[config.mk]
export PLATFORM = ihp-sg13g2
export DESIGN_NAME = seq_detect_param
export DESIGN_NICKNAME = d
export VERILOG_FILES = /design/src/rtl/seq_detect_param.sv
export SDC_FILE = /design/constraint.sdc
export NUM_CORES = 1
export LEC_CHECK = 0
export BUFFER_PORTS_ARGS = -buffer_cell sg13g2_buf_4
export CAP_MARGIN = 20
export CORE_AREA = 22 22 85 88
export CTS_BUF_LIST = sg13g2_buf_8 sg13g2_buf_16
export CTS_CLUSTER_SIZE = 5
export DETAILED_ROUTE_END_ITERATION = 6
export DIE_AREA = 0 0 107 110
export GPL_TIMING_DRIVEN = 0
export PLACE_DENSITY = 0.74
export SETUP_SLACK_MARGIN = 0.05
export SYNTH_ARGS = -nofsm -noshare
export SYNTH_HDL_FRONTEND = slang
export SYNTH_SLANG_ARGS = --single-unit
[constraint.sdc]
create_clock -name clk -period 1.13 [get_ports clk]
set_input_delay 0.0565 -clock clk [delete_from_list [all_inputs] [get_ports clk]]
set_output_delay 0.0565 -clock clk [all_outputs]
set_load 0.1 [all_outputs]
[src/rtl/seq_detect_param.sv]
// seq_detect_param
// Serial bit-pattern detector with a runtime-reloadable pattern, selectable
// overlapping / non-overlapping detection and a saturating match counter.
//
// Ports:
//   clk          rising-edge clock
//   rst          synchronous active-high reset
//   dn           serial data bit, sampled when din_valid is high
//   din_valid    qualifies dn
//   overlap      1 = overlapping detection, 0 = non-overlapping
//   pat_load     load pat_in into the pattern register (takes priority over dn)
//   pat_in       new pattern, MSB is the first bit received
//   cnt_clr      clear match_count (wins over a simultaneous hit)
//   y            registered one-cycle match pulse
//   match_count  saturating count of matches since reset / clear
module seq_detect_param #(
    parameter int                 PAT_LEN = 4,
    parameter logic [PAT_LEN-1:0] PATTERN = 4'b1100,
    parameter int                 COUNT_W = 8
) (
    input  logic               clk,
    input  logic               rst,
    input  logic               dn,
    input  logic               din_valid,
    input  logic               overlap,
    input  logic               pat_load,
    input  logic [PAT_LEN-1:0] pat_in,
    input  logic               cnt_clr,
    output logic               y,
    output logic [COUNT_W-1:0] match_count
);

    localparam int                FILL_W = $clog2(PAT_LEN + 1);
    localparam logic [FILL_W-1:0] FULL   = FILL_W'(PAT_LEN);

    logic [PAT_LEN-1:0] pat_reg;
    logic [PAT_LEN-1:0] hist;
    logic [FILL_W-1:0]  fill;

    logic [PAT_LEN-1:0] hist_n;
    logic [FILL_W-1:0]  fill_n;
    logic               hit;

    // fill counts bits received since the last restart (reset, load or a
    // non-overlapping hit); hist is only trusted once fill reaches PAT_LEN.
    always_comb begin
        hist_n = {hist[PAT_LEN-2:0], dn};
        fill_n = (fill == FULL) ? fill : fill + FILL_W'(1);
        hit    = !pat_load && din_valid && (fill_n == FULL) && (hist_n == pat_reg);
    end

    always_ff @(posedge clk) begin
        if (rst) begin
            pat_reg <= PATTERN;
            hist    <= '0;
            fill    <= '0;
            y       <= 1'b0;
        end else if (pat_load) begin
            pat_reg <= pat_in;
            fill    <= '0;
            y       <= 1'b0;
        end else if (din_valid) begin
            hist <= hist_n;
            y    <= hit;
            // Non-overlapping: the next match must be built from fresh bits.
            fill <= (hit && !overlap) ? '0 : fill_n;
        end else begin
            y <= 1'b0;
        end
    end

    always_ff @(posedge clk) begin
        if (rst || cnt_clr)
            match_count <= '0;
        else if (hit && (match_count != '1))
            match_count <= match_count + COUNT_W'(1);
    end

endmodule
-- Yosys cells after proc, flatten, opt, wreduce, memory -nomap -nowiden
Cells that the tools add are included.
W data, S select, Z words.
- register bits after elaboration: 19
- input bits: 11
- output and inout bits: 9
- word-level logic and storage cells: 26
- add/sub/neg operators: 2
- equal/unequal tests: 4
- mux-type cells: 2
- bitwise logic cells: 2
- reductions and logical operators: 11
- operators with widths (cell ; count):
    $add A8 B1 Y8 const B ; 1
    $ne A8 B8 Y1 const B ; 1
    $eq A3 B3 Y1 const B ; 2
    $mux W3 ; 2
    $logic_and A1 B1 Y1 ; 5
    $eq A4 B4 Y1 ; 1
    $add A3 B1 Y3 const B ; 1
    $reduce_or A3 Y1 ; 1
    $logic_not A1 Y1 ; 2
    $not A1 Y1 ; 2
    $reduce_and A2 Y1 ; 1
    $reduce_or A2 Y1 ; 1
    $logic_or A1 B1 Y1 ; 1

-- Depth between registers and ports, before layout
Gate-level depths: netlist of run 1.
- word-level depth: 7
- gate-level depth with buffers: 6
- depth with buffers taken out: 5

-- Worst setup path after synthesis of run 1
OpenSTA, ideal clock, no wires.
- path kind: reg2reg
- start point: register match_count[0]
- end point: register match_count[0]
- library setup time: 0.124 ns
- arrival time: 1.264 ns
- data required time: 1.006 ns
- path slack: -0.258 ns
- cell stages (with the launch flop): 6
- path buffers: 0
- clock period less this slack: 1.388 ns
- cell sequence: dfrbpq_1 -> and4_1 -> nand4_1 -> and4_1 -> xnor2_1 -> nor2_1
- cells in the longest elaborated chain, start to end: 2
- elaborated cells between the ends (all ways): 3
- classes of those cells: add/sub (1); eq/ne (1); reduce/logical (1)
- ends and longest elaborated chain (element ; RTL line ; source):
    start: declaration ; 30 ; output logic [COUNT_W-1:0] match_count
    start signal: assignment ; 76 ; match_count <= match_count + COUNT_W'(1);
    branches (longest 2 deep; another with $add A8 B1 Y8) ; - ;
Parallel ways; which one is timed is not known.
A chain may end at the register's enable or synchronous reset.

-- Final worst setup path of run 1
- start point: register pat_reg[0]
- end point: register match_count[6]
- cells in the longest elaborated chain, start to end: 3
- ends and longest elaborated chain (element ; RTL line ; source):
    start: declaration ; 36 ; logic [PAT_LEN-1:0] pat_reg;
    start signal: assignment ; 59 ; pat_reg <= pat_in;
    $eq A4 B4 Y1 ; 49 ; hit = !pat_load && din_valid && (fill_n == FULL) && (hist_n == pat_reg);
    $logic_and A1 B1 Y1 ; 49 ;
    $logic_and A1 B1 Y1 ; 75 ; else if (hit && (match_count != '1))
No other way between the ends.

==> impl_results.md, run 1 <==
* Fin worst setup slack at 23.67 ps
* Core area at 0.004041 mm^2
* Share of post-route cells with drive strength above 1 at 0.2193
* Hold Fails Final Rpt at 0
* Setup violators final at 0
* Buffers plus inverters on the worst setup path at 2
* YS warnings at 1
* Area Overhead vs Synth at 41.39%
* Worst-Skew Late Latency at 140 ps
* DR vias/cell at 4.914
* Largest family of logic cells by synthesized area: simple AND/OR/NAND/NOR gates
* Total GRT Usage at 0.04169
* RSZ-0062 raised after global routing: yes
* Die area at 0.01177 mm^2
* Min-delay src: rst
* Worst-path maximum fanout at 3
* Clock period minus worst slack at approximately 1100 ps
* Clock transition at the registers of the reported paths at 30 ps
* HPWL after DPL at 2361 um
* Place WS at -221.9 ps
* Worst reg2reg endpoint: match_count[6]
* Fraction of synthesized cell area in xor and xnor cells at 0.04642
* FF-to-FF Start: pat_reg[0]
* Global-route wire length before repair at 5263 um
* Max stage delay cell, worst path: dfrbpq_2
* Remaining global-route overflow at 0
* Antenna Nets Post-Route at 0
* Number of flip-flops in the largest register at 8
* 1st-iter DRT viols at 51
* H-tree levels at 2
* Max-fanout violation count at 0
* Initial DRT Pass Iterations at 2
* Sequential area share after synthesis at 0.4961
* Root Driver: buf_8
* Post-synthesis register bit count at 19
* Width of the die at 107 um
* TritonCTS clock tree: built
* Final period util at 0.9790
* PD cells at 574.8 mW/mm^2
* Register area at 948.9 um^2
* Setup crit end kind: flip-flop
* I/O Pins at 20
* Routed wire length per instance at 18.12 um
* Crit path cell chain: xor2_1 > nor3_2 > buf_2 > nand4_1 > buf_1 > a21oi_1 > nor2b_1
* Total power draw at 1.525 mW
* Worst Tran Pin Value at 176.4 ps
* Tapcell Cnt at 0
* Initial antenna violation count at 0
* Max-slew violations at 0
* Post-synthesis compound-gate area fraction at 0.1122
* DRC at 0
* Multi-input gate area at 856.4 um^2
* Synth cell types at 26
* Hold depth at 2
* Post-Synthesis Cell Area at 0.001876 mm^2
* Vias in the first global route at roughly 870
* Max-cap violations at 0
* Top delay family on crit path: simple AND/OR/NAND/NOR gates
* Diodes inserted at 0
* FF-to-FF path depth at 7
* Final Instance Area at between 0.002 and 0.003 mm^2
* Simple-gate share of the synthesized area at 0.2727
* Die H at about 110 um
* Placed Cells at 150
* Post-synthesis mux area share at 0.01934
* Status: finished clean
* CTS buffer count at 5
* Number of vias in the routed layout at slightly above 900
* Mean Syn Cell Area at 16.60 um^2
* Fmax at around 900 MHz
* Fillers at 190
* Core Util, Final at 0.6565
* Crit path largest cell delay at ~180 ps
* Relative max-transition margin at 0.9296
* Cell Rows at 17
* Clock buffer depth at 2
* Worst Skew at 3.047 ps
* Hold EP: hist[1]
* Post-Route WL at between 3000 and 4000 um
* Worst R2R Setup Slack at 20 ps
* Fin cells at 187
* CP required at ~1200 ps
* GPL Wtd Cong at around 0.48
* Leakage at about 110 nW
* Layout Nets at 197
* Port Buffers at 17
* Initial core utilization at 0.4643
* Post-synthesis cell count at between 100 and 150
* Hold Crit Class: input pin to flip-flop
* Area after DPL at 0.002279 mm^2
* Kind of critical path: flip-flop to flip-flop
* Largest net degree at the start of global routing at 9
* Max VDD drop at 7.369 mV
* Crit path DAT at 1120 ps
* CTS sink cnt at 19
* CP Launch Type: flip-flop
-- metrics by stage --
stage                     setup TNS (ps)  hold WS [ps]
final                                  0         60.75
after global routing              -383.5         70.53
after CTS                              0         58.79
after detailed placement          -934.0         210.5
after global placement            -506.8         230.4
after floorplan                   -199.0         162.3
-- worst max path at each step --
stage	slack [ps]	endpoint	depth (start not counted)	start
after CTS	50	match_count[5]	6	hist[1]
after detailed placement	-220	match_count[5]	7	pat_load
after global routing	-60	match_count[3]	6	match_count[3]
final	20	match_count[6]	7	pat_reg[0]
after floorplan	-40	match_count[2]	5	match_count[0]
after global placement	-150	match_count[5]	5	fill[0]
-- worst register-to-register path: stages, from the launching register on --
cell and delay, ps:
dfrbpq_2 180, xor2_1 110, nor3_2 140, buf_2 120
nand4_1 160, buf_1 120, a21oi_1 60, nor2b_1 100
-- synth_stat cells --
master | count | area (um^2)
tiehi | 1 | 7.258
nand2b_1 | 4 | 36.29
dfrbpq_1 | 19 | 930.8
o21ai_1 | 10 | 90.72
nand3b_1 | 3 | 38.10
or2_1 | 4 | 36.29
a22oi_1 | 1 | 10.85
inv_1 | 6 | 32.66
buf_1 | 2 | 14.52
nand2b_2 | 1 | 14.52
nor2_1 | 6 | 43.55
nand2_1 | 11 | 79.83
nor3_2 | 1 | 16.33
and4_1 | 3 | 43.55
and3_1 | 1 | 12.70
xor2_1 | 5 | 72.58
and2_1 | 2 | 18.14
nand3_1 | 1 | 9.072
or3_1 | 2 | 25.40
xnor2_1 | 1 | 14.52
nor3_1 | 2 | 18.14
buf_16 | 1 | 45.36
a21oi_1 | 12 | 108.9
mux2_1 | 2 | 36.29
nor2b_1 | 6 | 54.43
nand4_1 | 6 | 65.32
-- metal layers --
layer	wire, um	track usage	vias to the layer above
Metal3	1406	0.05892	6
Metal2	1951	0.1140	380
Metal1	-	-	533
Metal4	31	0	0
Metal5	0	0	-
-- final cells by class --
class / instances / share of cell area
clock buffer: 5 / 0.04446
sequential: 19 / 0.3577
multi-input combinational: 84 / 0.3228
inverter: 6 / 0.01231
clock inverter: 3 / 0.006156
buffer: 3 / 0.02257
tie: 19 / 0.05198
timing repair buffer: 48 / 0.1819
-- layout by cell type, fill, tap and decap left out --
cell and n:
a21oi_1 11, a21oi_2 1, a22oi_1 1, and2_1 2, and3_1 1, and4_1 2
and4_2 1, buf_1 30, buf_16 1, buf_2 2, buf_4 18, buf_8 5
dfrbpq_1 9, dfrbpq_2 10, inv_1 9, mux2_1 2, nand2_1 11, nand2b_1 4
nand2b_2 1, nand3_1 1, nand3b_1 3, nand4_1 6, nor2_1 5, nor2_2 1
nor2b_1 6, nor3_1 2, nor3_2 1, o21ai_1 10, or2_1 4, or3_1 2
tiehi 19, xnor2_1 1, xor2_1 5
-- cells by family (layout without fill, tap and decap cells) --
| kind of cell | Yosys count | after routing |
|---|---|---|
| AO/OA/AOI/OAI | 23 | 23 |
| XOR/XNOR | 6 | 6 |
| buffers and inverters | 9 | 65 |
| flip-flops | 19 | 19 |
| multiplexers | 2 | 2 |
| other | 1 | 19 |
| AND/OR/NAND/NOR | 53 | 53 |
-- power by group --
group / internal, mW / switching, mW
combinational: 0.0445 / 0.0374
clock: 0.334 / 0.182
sequential: 0.921 / 0.00588
total: 1.30 / 0.225
-- timing repair --
| action | in CTS | in global routing |
|---|---|---|
| resized for setup | 2 | 5 |
| setup endpoints to repair | 8 | 8 |
| hold buffers | 0 | 0 |
| setup buffers | 8 | 21 |
| pin swaps | 6 | 7 |
| endpoints found under the hold margin | 0 | 0 |
Power figures use the tool's default switching activity.
==> inputs of run 2 (changes only) <==
--- a/config.mk
+++ b/config.mk
@@ -5,15 +5,17 @@
 export SDC_FILE = /design/constraint.sdc
 export NUM_CORES = 1
 export LEC_CHECK = 0
+export ABC_AREA = 1
 export BUFFER_PORTS_ARGS = -buffer_cell sg13g2_buf_4
 export CAP_MARGIN = 20
-export CORE_AREA = 22 22 85 88
+export CORE_MARGIN = 22
+export CORE_UTILIZATION = 51
 export CTS_BUF_LIST = sg13g2_buf_8 sg13g2_buf_16
 export CTS_CLUSTER_SIZE = 5
 export DETAILED_ROUTE_END_ITERATION = 6
-export DIE_AREA = 0 0 107 110
 export GPL_TIMING_DRIVEN = 0
-export PLACE_DENSITY = 0.74
+export PLACE_DENSITY = 0.77
+export RECOVER_POWER = 50
 export SETUP_SLACK_MARGIN = 0.05
 export SYNTH_ARGS = -nofsm -noshare
 export SYNTH_HDL_FRONTEND = slang
==> run 2 against run 1 <==
Against the previous run: non-clock buffer count down 19; largest power group unchanged; design area up 3.6%; highest routed layer unchanged; largest cell class is now multi-input combinational cells; die area down 0.16%.
==> impl_results.md, run 2 <==
* Remaining global-route overflow at 0 (unchanged)
* Final period util at 0.9365 (-0.04255)
* Initial DRT Pass Iterations at 4 (+2)
* Max VDD drop at 9.178 mV (+25%)
* Largest net degree at the start of global routing at 9 (unchanged)
* CTS buffer count at 5 (unchanged)
* Vias in the first global route at 1075 (+23%)
* Layout Nets at 227 (+15%)
* Diodes inserted at 0 (unchanged)
* Worst R2R Setup Slack at 70 ps (+50 ps)
* Fillers at 208 (+9.5%)
* Synth cell types at 19 (-27%)
* Clock buffer depth at 2 (unchanged)
* Metal3 routed WL at 1572 um (+12%)
* Clock period minus worst slack at 1058 ps (-48.09 ps)
* Crit path DAT at 1090 ps (-30 ps)
* Worst Skew at 4.310 ps (+1.263 ps)
* Most common cell in the netlist: nand2_1
* Total GRT Usage at 0.04820 (+0.006505)
* Kind of critical path: flip-flop to flip-flop
* Post-synthesis cell count at 159 (+41%)
* Fin cells at 217 (+16%)
* Setup TNS at 0 ps (unchanged)
* Initial antenna violation count at 0 (unchanged)
* Hold Fails Final Rpt at 0 (unchanged)
* DR vias/cell at 5.078 (+3.3%)
* FF-to-FF Start: fill[0]
* Status: finished clean
* Routed wire length per instance at 17.79 um (-1.8%)
* TritonCTS clock tree: built
* Worst-Skew Late Latency at 140 ps (about the same)
* Critical Path Sink: match_count[5]
* Register area at 948.9 um^2 (unchanged)
* Global-route wire length before repair at 6199 um (+18%)
* Setup crit end kind: flip-flop
* FF-to-FF path depth at 8 (+1)
* Top post-synthesis cells by count: nand2_1, inv_1, dfrbpq_1, nor2_1, a21oi_1
* Post-Synthesis Cell Area at 0.002116 mm^2 (+13%)
* WL Metal2 at 2180 um (+12%)
* Post-synthesis register bit count at 19 (unchanged)
* Cell Rows at 16 (-1)
* Post-Route WL at 3861 um (+14%)
* DRC at 0 (unchanged)
* Leakage at 81.80 nW (-23%)
* Clock transition at the registers of the reported paths at 30 ps (about the same)
* Sequential area share after synthesis at 0.4400 (-0.05618)
* Area leader, netlist: dfrbpq_1
* Tapcell Cnt at 0 (unchanged)
* Top_reg_cell synth: dfrbpq_1
* CP required at 1160 ps (about the same)
* Wire length on Metal4 at 108 um (+250%)
* Worst-path maximum fanout at 5 (+2)
* Hold Crit Class: input pin to flip-flop
* Max-slew violations at 0 (unchanged)
* Synth top area share at 0.4400 (-0.05618)
* Share of post-route cells with drive strength above 1 at 0.2442 (+0.02499)
* Total power draw at 1.589 mW (+4.2%)
* Area Overhead vs Synth at 29.93%
* Setup violators final at 0 (unchanged)
* Critical path startpoint: fill[0]
* Relative max-transition margin at 0.8297 (-0.09991)
* Width of the die at 108.4 um (+1.3%)
* Die H at 108.4 um (-1.4%)
* Worst reg2reg endpoint: match_count[5]
* HPWL after DPL at 2978 um (+26%)
* Multi-input gate area at 0.001069 mm^2 (+25%)
* Port Buffers at 19 (+2)
* 1st-iter DRT viols at 88 (+73%)
* YS warnings at 1 (unchanged)
* PD cells at 578.1 mW/mm^2 (+0.57%)
* Initial core utilization at 0.5438 (+0.07954)
* CTS sink cnt at 19 (unchanged)
* I/O Pins at 20 (unchanged)
* Commonest non-fill, non-tap cells in the layout: nand2_1, inv_1, tiehi, buf_1, nor2_1
* Root Driver: buf_8
* Number of flip-flops in the largest register at 8 (unchanged)
* Number of vias in the routed layout at 1102 (+20%)
* Placed Cells at 197 (+31%)
* RSZ-0062 raised after global routing: yes
* H-tree levels at 2 (unchanged)
* Max-cap violations at 0 (unchanged)
* Min-delay src: pat_in[0]
* Mean Syn Cell Area at 13.31 um^2 (-20%)
* Antenna Nets Post-Route at 0 (unchanged)
* GPL Wtd Cong at 0.5033 (+4.3%)
* Core area at 0.003890 mm^2 (-3.7%)
* Post-cts hold buffer count at 0 (unchanged)
* Top post-synthesis cells by area: dfrbpq_1, nand2_1, nor2_1
* CP Launch Type: flip-flop
* Max-fanout violation count at 0 (unchanged)
* Fmax at 945.0 MHz (+4.5%)
* Worst Tran Pin Value at 427.0 ps (+250.5 ps)
* Die area at 0.01175 mm^2 (-0.16%)
[run 2: changes by cell type after synthesis, moves of 6 or more]
cell	before	now
nand2_2	0	7
inv_1	6	22
nand3_1	1	10
nand4_1	6	0
nand2_1	11	25
nor2_1	6	19
[run 2: power by group]
| part | internal (mW) | switching, mW | total, mW |
|---|---|---|---|
| Clock | 0.334 | 0.196 | 0.530 |
| Combinational | 0.0506 | 0.0646 | 0.115 |
| Sequential | 0.931 | 0.0128 | 0.944 |
| Total | 1.32 | 0.273 | 1.59 |
[run 2: metrics by stage]
stage | utilization | hold WS (ps) | setup slack (ps) | cell area (um^2)
after floorplan | - | 115.2 | 16.94 | 2266
after global placement | 0.6535 | 219.1 | 86.11 | 2542
after detailed placement | 0.6553 | 225.0 | 25.87 | 2549
after CTS | 0.6898 | 70.35 | 51.25 | 2684
after global routing | 0.7066 | 86.28 | -9.781 | 2749
final | 0.7066 | 74.84 | 71.76 | 2749
[run 2: cell type report]
type / count / area share
tie: 19 / 0.05016
clock buffer: 5 / 0.04290
timing repair buffer: 32 / 0.1195
clock inverter: 3 / 0.005941
sequential: 19 / 0.3452
multi-input combinational: 116 / 0.3888
inverter: 23 / 0.04752
[run 2: timing repair]
action	CTS	global route
endpoints found under the setup margin	0	9
setup buffers	0	12
endpoints found under the hold margin	0	0
gates resized for setup	0	13
[run 2: cells by family (layout without fill, tap and decap cells)]
logic type,count (synthesis),in the layout,synth area share
compound gates,23,23,0.09863
xor+xnor,6,6,0.04117
buf+inv,23,63,0.06175
flops,19,19,0.4400
other cells,1,19,0.003431
simple gates,87,87,0.3551
[run 2: worst min-delay path by stage]
stage                       endpoint  slack [ps]  cells past startpoint
after floorplan                    y         120                      1
after global placement    pat_reg[0]         220                      3
after detailed placement  pat_reg[0]         220                      3
after CTS                 pat_reg[0]          70                      3
after global routing      pat_reg[0]          90                      3
final                     pat_reg[0]          70                      3
[run 2: routing by layer]
metal | vias to the layer above | share of wire | global-route usage
Metal1 | 611 | - | -
Metal2 | 469 | 0.56 | 0.1294
Metal3 | 22 | 0.41 | 0.07102
Metal4 | 0 | 0.028 | 0
Metal5 | - | 0 | 0
[run 2: critical path, stage by stage, from the launching register on]
cell and delay, ps:
dfrbpq_2 200, xnor2_1 160, nand2_2 80, nor2b_2 60, nor2b_2 160, buf_2 120
nand3_1 80, nand2_1 50, nor2_1 30
==> inputs of run 3 (changes only) <==
--- a/config.mk
+++ b/config.mk
@@ -15,7 +15,7 @@
 export DETAILED_ROUTE_END_ITERATION = 6
 export GPL_TIMING_DRIVEN = 0
 export PLACE_DENSITY = 0.77
-export RECOVER_POWER = 50
+export RECOVER_POWER = 25
 export SETUP_SLACK_MARGIN = 0.05
 export SYNTH_ARGS = -nofsm -noshare
 export SYNTH_HDL_FRONTEND = slang
==> run 3 against run 2 <==
Against the previous run: die area is the same; wire length about the same; sequential cell count is the same; critical path depth stayed put; largest cell class unchanged.
==> impl_results.md, run 3 (synthesized netlist as in run 2, its figures left out) <==
* Status: finished clean
* Clk pwr share at 0.332 (about the same)
* Post-cts hold buffer count at 0 (unchanged)
* Number of flip-flops in the largest register at 8 (unchanged)
* Fin cells at 217 (unchanged)
* Hold Crit Class: input pin to flip-flop
* Worst R2R Setup Slack at 70 ps (about the same)
* Antenna Nets Post-Route at 0 (unchanged)
* Max-slew violations at 0 (unchanged)
* FF-to-FF path depth at 8 (unchanged)
* 1st-iter DRT viols at 92 (+4.5%)
* Fillers at 200 (-3.8%)
* Worst-path maximum fanout at 5 (unchanged)
* Clock buffer depth at 2 (unchanged)
* Root Driver: buf_8
* Crit path DAT at 1090 ps (about the same)
* Worst-Skew Late Latency at 140 ps (about the same)
* Clock period minus worst slack at 1058 ps (-0.4221 ps)
* Vias in the first global route at 1075 (unchanged)
* CP Launch Type: flip-flop
* Die area at 0.01175 mm^2 (unchanged)
* Commonest non-fill, non-tap cells in the layout: nand2_1, inv_1, tiehi, buf_4, nor2_1
* Width of the die at 108.4 um (unchanged)
* Number of vias in the routed layout at 1111 (+0.82%)
* Max stage delay cell, worst path: dfrbpq_2
* Setup violators final at 0 (unchanged)
* Fmax at 945.3 MHz (about the same)
* Tapcell Cnt at 0 (unchanged)
* Sequential Power Share at 0.595 (about the same)
* I/O Pins at 20 (unchanged)
* Remaining global-route overflow at 0 (unchanged)
* Net switching power at 271.6 uW (-0.63%)
* Max-fanout violation count at 0 (unchanged)
* Place WS at 25.87 ps (unchanged)
* Worst reg2reg endpoint: match_count[5]
* Hold EP: pat_reg[0]
* Diodes inserted at 0 (unchanged)
* Area after DPL at 0.002549 mm^2 (unchanged)
* Worst Tran Pin Value at 418.5 ps (-8.458 ps)
* Cell Rows at 16 (unchanged)
* Post-Route WL at 3863 um (about the same)
* FF-to-FF Start: fill[0]
* CTS sink cnt at 19 (unchanged)
* Buffers plus inverters on the worst setup path at 1 (unchanged)
* Fin worst setup slack at 72.18 ps (+0.4221 ps)
* Initial DRT Pass Iterations at 4 (unchanged)
* Initial core utilization at 0.5438 (unchanged)
* Total power draw at 1.588 mW (about the same)
* Top delay family on crit path: simple AND/OR/NAND/NOR gates
* Largest net degree at the start of global routing at 9 (unchanged)
* GPL Wtd Cong at 0.5033 (unchanged)
* Hold_ws at 74.85 ps (+0.008200 ps)
* Hold depth at 3 (unchanged)
* Net Sw Frac at 0.1710 (-0.0009476)
* Kind of critical path: flip-flop to flip-flop
* Relative max-transition margin at 0.8331 (+0.003373)
* Final Instance Area at 0.002794 mm^2 (+1.7%)
* RSZ-0062 raised after global routing: yes
* DRC at 0 (unchanged)
* H-tree levels at 2 (unchanged)
* CP required at 1160 ps (about the same)
* Clock transition at the registers of the reported paths at 30 ps (about the same)
* Worst Skew at 4.326 ps (+0.01530 ps)
* TritonCTS clock tree: built
* CTS buffer count at 5 (unchanged)
* Internal power at 1.316 mW (about the same)
* DR vias/cell at 5.120 (+0.82%)
* Max VDD drop at 9.181 mV (about the same)
* Total GRT Usage at 0.04820 (unchanged)
* Most frequent cell on the critical path: nor2b_2
* Leakage at 81.43 nW (-0.45%)
* Hold Fails Final Rpt at 0 (unchanged)
* Max-cap violations at 0 (unchanged)
* HPWL after DPL at 2978 um (unchanged)
* Layout Nets at 227 (unchanged)
* Routed wire length per instance at 17.80 um (about the same)
* Final period util at 0.9361 (about the same)
* Setup crit end kind: flip-flop
* Global-route wire length before repair at 6199 um (unchanged)
* Placed Cells at 197 (unchanged)
* PD cells at 568.3 mW/mm^2 (-1.7%)
* Die H at 108.4 um (unchanged)
* Core area at 0.003890 mm^2 (unchanged)
* Crit path cell chain: xnor2_1 > nand2_2 > nor2b_2 > nor2b_2 > buf_2 > nand3_1 > nand2_1 > nor2_1
* Initial antenna violation count at 0 (unchanged)
* Min-delay src: pat_in[0]
* Combinational power share at 0.074 (+0.002)
* Crit path largest cell delay at 200 ps (about the same)
* Share of post-route cells with drive strength above 1 at 0.2765 (+0.03226)
* Area Overhead vs Synth at 32.08%
* Port Buffers at 19 (unchanged)
run 3: changes by cell type in the layout (fill, tap and decap cells not counted):
| cell | previous run | this run |
|---|---|---|
| buf_1 | 18 | 13 |
| buf_4 | 13 | 18 |
| inv_1 | 23 | 22 |
| inv_4 | 0 | 1 |
| nand2_1 | 23 | 22 |
| nand2_2 | 9 | 10 |
run 3: how the worst max path moves through the flow:
stage / start / endpoint / cells after the start / slack [ps]
6_report: fill[0] / match_count[5] / 8 / 70
4_1_cts: fill[1] / match_count[1] / 8 / 50
3_5_place_dp: pat_load / match_count[1] / 12 / 30
3_3_place_gp: fill[0] / match_count[0] / 7 / 90
5_1_grt: pat_reg[0] / match_count[2] / 7 / -10
2_1_floorplan: match_count[0] / match_count[0] / 8 / 20
run 3: worst min-delay path, cell delays in order:
cell	delay [ps]
buf_4	60
inv_1	30
a21oi_1	50
run 3: what timing repair did:
item / in CTS / in global routing
setup buffers: 0 / 12
resized for setup: 0 / 13
setup endpoints to repair: 0 / 9
run 3: through the flow:
step,setup TNS [ps],utilization
6_report,0,0.7183
5_1_grt,-17.80,0.7183
4_1_cts,0,0.6898
3_5_place_dp,0,0.6553
3_3_place_gp,0,0.6535
2_1_floorplan,0,-
run 3: final cells by class:
cell class | count | area, um^2 | share of cell area
inverters | 23 | 136.1 | 0.04870
clock buffers | 5 | 117.9 | 0.04221
multi-input cells | 116 | 1072 | 0.3838
clock inverters | 3 | 16.33 | 0.005844
repair buffers | 32 | 364.7 | 0.1305
flip-flops and latches | 19 | 948.9 | 0.3396
tie cells | 19 | 137.9 | 0.04935
run 3: metal layers:
layer	up-vias	wire length [um]	global-route usage
Metal5	-	0	0
Metal4	0	103	0
Metal3	25	1579	0.07102
Metal2	474	2180	0.1294
Metal1	612	-	-
run 3: power by group through the flow:
stage	Clock (mW)	Sequential, mW	Combinational, mW
floorplan	0	0.944	0.0666
global placement	0	0.946	0.103
detailed placement	0	0.947	0.106
CTS	0.536	0.939	0.107
global route	0.570	0.945	0.132
finish	0.527	0.944	0.117
